[config.mk]
export PLATFORM = ihp-sg13g2
export DESIGN_NAME = parking_status_tx
export DESIGN_NICKNAME = d
export VERILOG_FILES = /design/src/rtl/parking_status_tx.sv
export SDC_FILE = /design/constraint.sdc
export NUM_CORES = 1
export LEC_CHECK = 0
export BUFFER_PORTS_ARGS = -buffer_cell sg13g2_buf_4
export CORE_MARGIN = 20
export CORE_UTILIZATION = 50
export DETAILED_ROUTE_END_ITERATION = 8
export GPL_TIMING_DRIVEN = 1
export PLACE_DENSITY = 0.8
export SLEW_MARGIN = 15
export SYNTH_ARGS = -nofsm -noshare
export SYNTH_HDL_FRONTEND = slang
export SYNTH_SLANG_ARGS = --single-unit
[constraint.sdc]
create_clock -name clk -period 7 [get_ports clk]
set_clock_uncertainty 0.2 [all_clocks]
set_input_delay 2.1 -clock clk [delete_from_list [all_inputs] [get_ports clk]]
set_output_delay 2.1 -clock clk [all_outputs]
set_load 0.05 [all_outputs]
[src/rtl/parking_status_tx.sv]
// parking_status_tx: formats parking-controller status snapshots as ASCII lines
// and streams them over a valid/ready byte interface. Optional: PARKING_TX_CHECKSUM_EN.
module parking_status_tx #(
    parameter int unsigned GAP_CYCLES = 2,
    parameter int unsigned HEARTBEAT  = 0
) (
    input  logic       clk,
    input  logic       rst,
    input  logic [3:0] parking_slots,
    input  logic [2:0] capacity,
    input  logic [2:0] best_place,
    input  logic       door_open_light,
    input  logic       full_light,
    input  logic       report_req,
    output logic [7:0] tx_data,
    output logic       tx_valid,
    input  logic       tx_ready,
    output logic       busy,
    output logic [7:0] frames_sent
);

    typedef enum logic [1:0] {IDLE, LOAD, SEND, GAP} state_t;

`ifdef PARKING_TX_CHECKSUM_EN
    localparam logic [4:0] LAST_IDX = 5'd16;
`else
    localparam logic [4:0] LAST_IDX = 5'd13;
`endif

    // Snapshot layout: [11:8] slots, [7:5] capacity, [4:2] best_place, [1] door, [0] full
    function automatic logic [7:0] base_byte(input logic [11:0] s, input logic [4:0] i);
        logic [7:0] b;
        b = 8'h0A;
        case (i)
            5'd0:    b = s[11] ? 8'h31 : 8'h30;
            5'd1:    b = s[10] ? 8'h31 : 8'h30;
            5'd2:    b = s[9]  ? 8'h31 : 8'h30;
            5'd3:    b = s[8]  ? 8'h31 : 8'h30;
            5'd4:    b = 8'h20;
            5'd5:    b = 8'h5B;
            5'd6:    b = 8'h30 + {5'b0, s[7:5]};
            5'd7:    b = 8'h2C;
            5'd8:    b = 8'h30 + {5'b0, s[4:2]};
            5'd9:    b = 8'h5D;
            5'd10:   b = 8'h20;
            5'd11:   b = s[1] ? 8'h4F : 8'h2D;
            5'd12:   b = s[0] ? 8'h46 : 8'h2D;
            default: b = 8'h0A;
        endcase
        return b;
    endfunction

`ifdef PARKING_TX_CHECKSUM_EN
    function automatic logic [7:0] hex_digit(input logic [3:0] n);
        return (n < 4'd10) ? (8'h30 + {4'b0, n}) : (8'h37 + {4'b0, n});
    endfunction

    function automatic logic [7:0] frame_byte(input logic [11:0] s, input logic [4:0] i);
        logic [7:0] x;
        logic [7:0] b;
        x = '0;
        for (int unsigned j = 0; j < 13; j++) begin
            x = x ^ base_byte(s, 5'(j));
        end
        case (i)
            5'd13:   b = 8'h2A;
            5'd14:   b = hex_digit(x[7:4]);
            5'd15:   b = hex_digit(x[3:0]);
            5'd16:   b = 8'h0A;
            default: b = base_byte(s, i);
        endcase
        return b;
    endfunction
`else
    function automatic logic [7:0] frame_byte(input logic [11:0] s, input logic [4:0] i);
        return base_byte(s, i);
    endfunction
`endif

    state_t      state;
    logic [4:0]  idx;
    logic [11:0] sent_snap;
    logic        first;
    logic        pending;
    logic [31:0] gap_cnt;
    logic [31:0] hb_cnt;
    logic [11:0] snap;
    logic        change;
    logic        hb_expire;

    assign snap      = {parking_slots, capacity, best_place, door_open_light, full_light};
    // One register serves as both the in-flight frame and the last-sent snapshot:
    // both are written only in LOAD, so they always hold the same value.
    assign change    = (snap != sent_snap);
    assign hb_expire = (HEARTBEAT != 0) && (hb_cnt == 32'(HEARTBEAT - 1));

    always_ff @(posedge clk or posedge rst) begin
        if (rst) begin
            state       <= IDLE;
            idx         <= '0;
            sent_snap   <= '0;
            first       <= 1'b1;
            pending     <= 1'b0;
            gap_cnt     <= '0;
            hb_cnt      <= '0;
            tx_data     <= '0;
            tx_valid    <= 1'b0;
            busy        <= 1'b0;
            frames_sent <= '0;
        end else begin
            case (state)
                IDLE: begin
                    if (first || pending || change || report_req || hb_expire) begin
                        state <= LOAD;
                        busy  <= 1'b1;
                    end else if (HEARTBEAT != 0) begin
                        hb_cnt <= hb_cnt + 32'd1;
                    end
                end
                LOAD: begin
                    sent_snap <= snap;
                    first     <= 1'b0;
                    pending   <= 1'b0;
                    idx       <= '0;
                    hb_cnt    <= '0;
                    tx_data   <= frame_byte(snap, 5'd0);
                    tx_valid  <= 1'b1;
                    state     <= SEND;
                end
                SEND: begin
                    if (change || report_req) pending <= 1'b1;
                    if (tx_ready) begin
                        if (idx == LAST_IDX) begin
                            tx_valid    <= 1'b0;
                            frames_sent <= frames_sent + 8'd1;
                            gap_cnt     <= '0;
                            if (GAP_CYCLES == 0) begin
                                state <= IDLE;
                                busy  <= 1'b0;
                            end else begin
                                state <= GAP;
                            end
                        end else begin
                            idx     <= idx + 5'd1;
                            tx_data <= frame_byte(sent_snap, idx + 5'd1);
                        end
                    end
                end
                GAP: begin
                    if (change || report_req) pending <= 1'b1;
                    if (gap_cnt == 32'(GAP_CYCLES - 1)) begin
                        state <= IDLE;
                        busy  <= 1'b0;
                    end else begin
                        gap_cnt <= gap_cnt + 32'd1;
                    end
                end
                default: state <= IDLE;
            endcase
        end
    end

endmodule
==> results.json, run 1 <==
{
  "place_ws_ps": 3275,
  "synth_fp_nets": 462,
  "ir_worst_vdd_v": 0.002447,
  "cts_max_level": 4,
  "outcome": "finished, violations left",
  "crit_family": "simple AND/OR/NAND/NOR gates",
  "core-area_um2": 14170,
  "cts_inserted_buffers": 17,
  "grt_max_degree": 17,
  "ys_ff_latch": 70,
  "drt_pass1_iterations": 5,
  "die_w_um": 161.5,
  "crit_buf_inv": 2,
  "ys_warn_count": 1,
  "synth_top_flop_cell": "dfrbpq_1",
  "netlist_area_um2": 7386,
  "max_freq_mhz": 293.7,
  "hold-worst-slack_ps": 86.49,
  "crit_slowest_cell": "or4_1",
  "vias_per_cell": 6.878,
  "synthTopCellsByArea": "dfrbpq_1 (46%), o21ai_1 (5.0%), mux2_1 (4.7%), nand4_1 (3.7%), a21o_1 (3.6%)",
  "start_kind": "primary input",
  "ant_nets": 0,
  "leakage_nw": 428.5,
  "reg2reg_from": "gap_cnt[31]",
  "pwr_density_cell_nw_per_um2": 172.6,
  "period_minus_slack_ps": 3405,
  "grt_util_all_layers_pct": 6.827,
  "io_pins": 34,
  "cts_resized": 0,
  "wl_metal2_um": 6573,
  "fin_util_pct": 57.09,
  "post_drt_wl_per_cell_um": 25.26,
  "max_cap_viol_count": 0,
  "synth_cell_type_count": 36,
  "synth_top_area_share_pct": 46.43,
  "drc_errors": 0,
  "cp.required_ps": 7010,
  "path_clk_slew_ps": 30,
  "yosysTopAreaCell": "dfrbpq_1",
  "fillers": 746,
  "post-cts-setup-buffers": 0,
  "cts_buffer_depth": 2,
  "nNetsFinal": 510,
  "tightest_slew_ps": 345.2,
  "drtIter0Drc": 228,
  "syn_avg_cell_area_um2": 16.56,
  "cts_tree": "done",
  "max_stage_delay_ps": 370,
  "wl_metal4_um": 546,
  "finalNonFillerCells": 502,
  "setup_tns_ps": 0,
  "hp-class": "flop to flop",
  "start_util_pct": 52.11,
  "crit_start": "tx_ready",
  "path_cells": "buf_4 -> nand3b_1 -> or4_1 -> o21ai_1 -> buf_1 -> o21ai_1 -> a21o_1",
  "vias": 3453,
  "crit_type": "primary input to flop",
  "overflow": 0,
  "crit_path_max_fanout": 8,
  "rows": 31,
  "clock_sinks": 70,
  "endpoint_kind": "flop",
  "hold_viol": 0,
  "timing.final.crit_share_pct": 48.64,
  "area_growth_pct": 9.555,
  "synth-seq-area-share_pct": 46.43,
  "antenna_found_initial": 0,
  "dieArea_um2": 26100,
  "clk_latency_ps": 330,
  "wl_metal3_um": 5561,
  "setup_ws_ps": 3595,
  "rsz0062_at_grt": "false",
  "cp_data_arrival_time_ps": 3420,
  "grt_pass1_vias": 3384,
  "numPortBuffers": 32,
  "cts_root_buffer": "buf_4",
  "grt_pass1_wl_um": 20860,
  "die_h_um": 161.5,
  "drv_fanout": 1,
  "slew_headroom_pct": 86.23,
  "crit_top_cell": "o21ai_1",
  "cts_hold_buf": 0,
  "tap_cells": 0,
  "maxSlewViolCount": 0,
  "placed_cells": 475,
  "place_congestion": 0.5003,
  "dp_hpwl_um": 9584,
  "finalSetupViolCount": 0,
  "holdCritStartpoint": "first",
  "violations": "max-fanout violations",
  "syn_inst": 446,
  "antenna_cells": 0,
  "drive_gt1_share_pct": 11.75,
  "routed_wl_um": 12680
}
path summary, 6_finish.rpt:
path	to	slack, ps	depth (start not counted)
worst max-delay path	gap_cnt[7]	3590	7
worst min-delay path	first	90	1
max in group asynchronous	gap_cnt[7]	3840	6
worst max register to register	gap_cnt[28]	4960	8
worst min register to register	first	90	1
min in group asynchronous	frames_sent[3]	1990	3
final cells by class:
cell class | instances | area, um2 | share of cell area (%)
sequential | 70 | 3429 | 42.38
multi-input combinational | 320 | 3400 | 42.02
timing repair buffer | 66 | 711.2 | 8.789
clock buffer | 17 | 391.9 | 4.843
inverter | 18 | 97.98 | 1.211
clock inverter | 10 | 54.43 | 0.6726
tie | 1 | 7.258 | 0.08969
layer usage:
layer | GRT usage, % | vias to the layer above | part of all wire (%)
Metal3 | 10.69 | 136 | 44
Metal4 | 0 | 0 | 4.3
Metal5 | 0 | - | 0
Metal2 | 17.41 | 1596 | 52
Metal1 | - | 1721 | -
synth_stat cells, drive strengths merged (3+ instances only):
| library cell | number |
|---|---|
| dfrbpq | 70 |
| o21ai | 41 |
| buf | 37 |
| nand2 | 33 |
| nor2 | 29 |
| nand4 | 25 |
| a21o | 21 |
| a21oi | 21 |
| mux2 | 20 |
| nor4 | 20 |
| nand3 | 19 |
| inv | 18 |
| nor3 | 18 |
| xnor2 | 17 |
| and2 | 14 |
| xor2 | 8 |
| nand2b | 7 |
| and3 | 5 |
| a22oi | 4 |
| nand3b | 4 |
| or2 | 4 |
| and4 | 3 |
| nor2b | 3 |
worst reg2reg max path, stage delays in order, from the launching register on:
cell	delay, ps
dfrbpq_1	220
nor4_2	160
nand4_1	220
nor4_2	360
nor2_1	180
buf_1	190
buf_1	200
a21oi_1	120
o21ai_1	80
cell usage in the layout, fill, tap and decap left out, drive strengths merged:
master  synthesis  final
inv            18     28
nand2          33     33
a21oi          21     21
nor2b           3      3
nand3          19     19
xor2            8      8
mux2           20     20
or4             2      2
nand3b          4      4
nand4          25     25
or2             4      4
xnor2          17     17
tielo           1      1
nand2b          7      7
a21o           21     21
and4            3      3
a22oi           4      4
and3            5      5
o21ai          41     41
dfrbpq         70     70
and2           14     14
buf            37     83
nor3           18     18
nor4           20     20
nor2           29     29
or3             2      2
kinds of logic (layout without fill, tap and decap cells):
logic type / after synthesis / after routing / synth area share (%)
AOI/OAI and AO/OA: 87 / 87 / 11.89
xor gates and xnor gates: 25 / 25 / 4.913
buffers and inverters: 55 / 111 / 7.443
DFF: 70 / 70 / 46.43
muxes: 20 / 20 / 4.937
other: 1 / 1 / 0.09826
and+or+nand+nor: 188 / 188 / 24.29
sequential cells by signal, indices dropped and copies added (netlist names):
name and cells:
gap_cnt 32, sent_snap 12, frames_sent 8, tx_data 7, idx 5, state 2
busy 1, first 1, pending 1, tx_valid 1
power breakdown:
group | switching [W] | total, W | internal (W)
registers | 0.0000575 | 0.000712 | 0.000655
clock network | 0.000112 | 0.000288 | 0.000176
logic | 0.000240 | 0.000396 | 0.000156
total | 0.000410 | 0.00140 | 0.000987
per-stage QoR:
| stage | instance area, um2 | power [W] |
|---|---|---|
| after floorplan | 7386 | 0.001016 |
| after global placement | 7646 | 0.001095 |
| after detailed placement | 7646 | 0.001110 |
| after CTS | 8092 | 0.001399 |
| after global routing | 8092 | 0.001467 |
| final | 8092 | 0.001397 |
No activity file was read; power rests on OpenSTA's default activity.
==> run 2, diff against run 1 <==
--- a/config.mk
+++ b/config.mk
@@ -10,7 +10,7 @@
 export CORE_UTILIZATION = 50
 export DETAILED_ROUTE_END_ITERATION = 8
 export GPL_TIMING_DRIVEN = 1
-export PLACE_DENSITY = 0.8
+export PLACE_DENSITY = 0.83
 export SLEW_MARGIN = 15
 export SYNTH_ARGS = -nofsm -noshare
 export SYNTH_HDL_FRONTEND = slang
==> constraint.sdc (replaced) <==
create_clock -name clk -period 3.1 [get_ports clk]
set_clock_uncertainty 0.2 [all_clocks]
set_input_delay 0.93 -clock clk [delete_from_list [all_inputs] [get_ports clk]]
set_output_delay 0.93 -clock clk [all_outputs]
set_load 0.05 [all_outputs]
==> results.json, run 2 (synthesized netlist as in run 1, its figures left out) <==
{
  "area_growth_pct": 9.285,
  "slew_headroom_pct": 85.65,
  "post_drt_wl_per_cell_um": 24.95,
  "regMostFlops": "gap_cnt",
  "fillers": 712,
  "overflow": 0,
  "cts_max_level": 4,
  "hold_viol": 0,
  "max_cap_viol_count": 0,
  "drt_pass1_iterations": 4,
  "finalSetupViolCount": 0,
  "r2r_slack_ps": 1100,
  "crit_type": "primary input to flop",
  "numPortBuffers": 32,
  "grt_pass1_vias": 3404,
  "seq_area_um2": 3429,
  "die_w_um": 161.5,
  "tightest_slew_ps": 359.9,
  "cp.required_ps": 3110,
  "cts_hold_buf": 0,
  "vias_per_cell": 6.832,
  "place_congestion": 0.5051,
  "pwr_density_cell_nw_per_um2": 389.0,
  "rows": 31,
  "swShare_pct": 29.11,
  "setup_ws_ps": 913.3,
  "p_seq_share_pct": 51.4,
  "leakage_nw": 436.1,
  "antenna_cells": 0,
  "largest_reg_flops": 32,
  "hp-class": "flop to flop",
  "start_util_pct": 52.11,
  "path_clk_slew_ps": 30,
  "clock_sinks": 70,
  "dieArea_um2": 26100,
  "cp_data_arrival_time_ps": 2200,
  "largestRegisters": "gap_cnt x32, sent_snap x12, frames_sent x8",
  "p_int_w": 0.002225,
  "grt_pass1_wl_um": 20920,
  "max_freq_mhz": 457.3,
  "multi_input_area_um2": 3400,
  "endpoint_kind": "flop",
  "nNetsFinal": 507,
  "dp_hpwl_um": 9270,
  "share_comb_of_total_power_pct": 28.1,
  "p_sw_w": 0.0009141,
  "grt_util_all_layers_pct": 6.770,
  "drive_gt1_share_pct": 12.02,
  "cts_buffer_depth": 2,
  "vias": 3409,
  "period_minus_slack_ps": 2187,
  "start_kind": "primary input",
  "crit_path_max_fanout": 8,
  "rsz0062_at_grt": "false",
  "outcome": "finished, violations left",
  "cts_root_buffer": "buf_4",
  "clockPowerShare_pct": 20.5,
  "place_ws_ps": 578.9,
  "placed_cells": 472,
  "clk_latency_ps": 330,
  "drv_fanout": 1,
  "post-cts-setup-buffers": 0,
  "routed_wl_um": 12450,
  "final_cell_mix": "dfrbpq_1 (70), o21ai_1 (41), buf_4 (33)",
  "drtIter0Drc": 241,
  "antenna_found_initial": 0,
  "grt_max_degree": 17,
  "violations": "max-fanout violations",
  "drc_errors": 0,
  "setup_tns_ps": 0,
  "tap_cells": 0,
  "io_pins": 34,
  "ant_nets": 0,
  "die_h_um": 161.5,
  "finalNonFillerCells": 499,
  "core-area_um2": 14170,
  "cts_inserted_buffers": 17,
  "cts_tree": "done",
  "cts_resized": 0,
  "timing.final.crit_share_pct": 70.54,
  "mostFrequentLayoutCell": "dfrbpq_1",
  "ir_worst_vdd_v": 0.004574,
  "maxSlewViolCount": 0
}
==> run 2: power groups by stage <==
stage / combinational (W) / clock [W] / sequential [W]
6_report: 0.000881 / 0.000645 / 0.00161
3_3_place_gp: 0.000853 / 0 / 0.00162
5_1_grt: 0.000969 / 0.000696 / 0.00163
3_5_place_dp: 0.000870 / 0 / 0.00163
4_1_cts: 0.000878 / 0.000661 / 0.00162
2_1_floorplan: 0.000637 / 0 / 0.00166
==> run 2: through the flow <==
stage	hold slack (ps)	power [W]	util, %	instance area [um2]
after floorplan	63.72	0.002293	-	7386
after global placement	73.64	0.002473	53.80	7626
after detailed placement	80.18	0.002498	53.80	7626
after CTS	91.61	0.003154	56.95	8072
after global routing	111.3	0.003299	56.95	8072
final	91.22	0.003140	56.95	8072
==> run 2: layout make-up <==
| type | instances | share of cell area (%) |
|---|---|---|
| tie cells | 1 | 0.08991 |
| flip-flops and latches | 70 | 42.48 |
| clock buffers | 17 | 4.855 |
| inverters | 18 | 1.214 |
| multi-input cells | 320 | 42.12 |
| repair buffers | 63 | 8.564 |
| clock inverters | 10 | 0.6743 |
==> run 2: worst max-delay path, stage by stage <==
cell,delay [ps]
buf_4,70
nand3b_1,210
or4_1,360
o21ai_1,180
buf_1,250
o21ai_1,80
a21o_1,120
==> run 2: final timing paths <==
path,start,end,cells past startpoint
hold reg to reg,tx_data[3],tx_data[3],2
max in group asynchronous,rst,sent_snap[5],5
min in group asynchronous,rst,tx_data[1],2
hold / removal,tx_data[3],tx_data[3],2
setup reg to reg,gap_cnt[4],gap_cnt[30],8
setup / recovery,tx_ready,gap_cnt[9],7
==> run 2: routing by layer <==
layer / part of all wire [%] / up-vias / routed length, um / track usage (%)
Metal1: - / 1720 / - / -
Metal5: 0.13 / - / 16 / 0
Metal2: 52 / 1570 / 6513 / 17.85
Metal3: 42 / 116 / 5230 / 10.02
Metal4: 5.5 / 3 / 690 / 0.1747
==> run 3, diff against run 2 <==
==> constraint.sdc (replaced) <==
create_clock -name clk -period 1.8 [get_ports clk]
set_clock_uncertainty 0.2 [all_clocks]
set_input_delay 0.54 -clock clk [delete_from_list [all_inputs] [get_ports clk]]
set_output_delay 0.54 -clock clk [all_outputs]
set_load 0.05 [all_outputs]
==> results.json, run 3 (synthesized netlist as in run 1, its figures left out) <==
{
  "outcome": "finished, violations left",
  "violations": "max-fanout violations",
  "tightest_slew_ps": 306.5,
  "ir_worst_vdd_v": 0.01561,
  "drv_fanout": 1,
  "timing.final.crit_share_pct": 94.70,
  "finalNonFillerCells": 529,
  "antenna_found_initial": 0,
  "crit_family": "simple AND/OR/NAND/NOR gates",
  "slew_headroom_pct": 87.78,
  "crit_slowest_cell": "nor4_2",
  "grt_max_degree": 17,
  "placed_area_um2": 7878,
  "power_w": 0.005555,
  "hp-class": "flop to flop",
  "core-area_um2": 14170,
  "cts_inserted_buffers": 17,
  "dieArea_um2": 26100,
  "pwr_density_cell_nw_per_um2": 664.3,
  "cp.required_ps": 1810,
  "p_int_w": 0.003930,
  "hold_viol": 0,
  "max_stage_delay_ps": 280,
  "drtIter0Drc": 188,
  "clk_latency_ps": 340,
  "cts_tree": "done",
  "max_freq_mhz": 586.7,
  "antenna_cells": 0,
  "start_util_pct": 52.11,
  "cts_root_buffer": "buf_4",
  "setup_tns_ps": 0,
  "path_cells": "buf_1 -> nor4_1 -> nand2_1 -> nor4_2 -> nor2_1 -> buf_4 -> buf_1 -> a21oi_1 -> o21ai_1",
  "crit_type": "flop to flop",
  "cts_max_level": 4,
  "placed_cells": 498,
  "grt_pass1_wl_um": 21940,
  "io_pins": 34,
  "drive_gt1_share_pct": 14.74,
  "final_cell_mix": "dfrbpq_1 (68), buf_1 (45), o21ai_1 (41)",
  "area_growth_pct": 13.22,
  "grt_util_all_layers_pct": 7.188,
  "clock_sinks": 70,
  "cts_buffer_depth": 2,
  "die_h_um": 161.5,
  "overflow": 0,
  "rsz0062_at_grt": "false",
  "crit_top_cell": "buf_1",
  "p_seq_share_pct": 49.8,
  "share_comb_of_total_power_pct": 30.2,
  "maxSlewViolCount": 0,
  "largest_reg_flops": 32,
  "drt_pass1_iterations": 4,
  "start_kind": "flop",
  "nNetsFinal": 537,
  "p_sw_w": 0.001625,
  "stdcell_area_um2": 8363,
  "vias_per_cell": 6.556,
  "endpoint_kind": "flop",
  "path_clk_slew_ps": 30,
  "ant_nets": 0,
  "routed_wl_um": 13250,
  "drc_errors": 0,
  "mostFrequentLayoutCell": "dfrbpq_1",
  "crit_path_max_fanout": 7,
  "crit_start": "gap_cnt[12]",
  "dp_hpwl_um": 10180,
  "regMostFlops": "gap_cnt",
  "period_minus_slack_ps": 1705,
  "crit_buf_inv": 3,
  "r2r_slack_ps": 100,
  "die_w_um": 161.5,
  "vias": 3468,
  "max_cap_viol_count": 0,
  "holdCritStartpoint": "tx_data[0]",
  "hold-worst-slack_ps": 89.00,
  "tap_cells": 0,
  "place_congestion": 0.5042,
  "rows": 31,
  "leakage_nw": 420.6,
  "post_drt_wl_per_cell_um": 25.04,
  "grt_pass1_vias": 3488,
  "fillers": 718,
  "swShare_pct": 29.25,
  "numPortBuffers": 32,
  "clockPowerShare_pct": 20.1,
  "cp_data_arrival_time_ps": 1720,
  "finalSetupViolCount": 0,
  "largestRegisters": "gap_cnt x32, sent_snap x12, frames_sent x8",
  "reg2reg_from": "gap_cnt[12]"
}
==> run 3: cell count changes in the layout (fill, tap and decap cells not counted), sizes merged <==
| cell | change |
|---|---|
| buf | +30 |
==> run 3: repair_timing <==
action                     CTS  global route
hold buffers                 0             0
setup buffers                0             4
setup endpoints to repair    0            17
gates resized for setup      0             3
==> run 3: cell type report <==
| class | count | area [um2] | area share (%) |
|---|---|---|---|
| Timing Repair Buffer | 93 | 976.1 | 11.67 |
| Clock buffer | 17 | 391.9 | 4.686 |
| Inverter | 18 | 99.79 | 1.193 |
| Sequential cell | 70 | 3433 | 41.05 |
| Tie cell | 1 | 7.258 | 0.08679 |
| Multi-Input combinational cell | 320 | 3400 | 40.66 |
| Clock inverter | 10 | 54.43 | 0.6509 |
==> run 3: power groups by stage <==
stage / sequential, W / clock, W / combinational (W)
2_1_floorplan: 0.00285 / 0 / 0.00110
3_3_place_gp: 0.00277 / 0 / 0.00159
3_5_place_dp: 0.00278 / 0 / 0.00164
4_1_cts: 0.00276 / 0.00113 / 0.00165
5_1_grt: 0.00280 / 0.00119 / 0.00183
6_report: 0.00276 / 0.00112 / 0.00168
==> run 3: stage by stage <==
step                      utilization [%]  worst slack (ps)
after floorplan                         -             27.40
after global placement              55.58             36.99
after detailed placement            55.58            -8.889
after CTS                           58.73             14.32
after global routing                59.00             1.869
final                               59.00             95.43
==> run 3: path summary, 6_finish.rpt <==
kind	end	cells past startpoint
setup / recovery	gap_cnt[28]	9
max in group asynchronous	gap_cnt[7]	4
min in group asynchronous	tx_data[3]	2
hold reg to reg	tx_data[0]	2
hold / removal	tx_data[0]	2
setup reg to reg	gap_cnt[28]	9
==> run 3: worst register-to-register path, delay by kind of cell (launching register included) <==
family	cells	stage delay, ps
AO/OA/AOI/OAI	2	190
buffers and inverters	3	360
flip-flops	1	180
AND/OR/NAND/NOR	4	650
==> run 3: metal layers <==
layer   wire length (um)  vias up  global-route usage [%]
Metal3              5503       93                   10.63
Metal2              7414     1588                   19.09
Metal1                 -     1787                       -
Metal5                 0        -                       0
Metal4               330        0                 0.05240
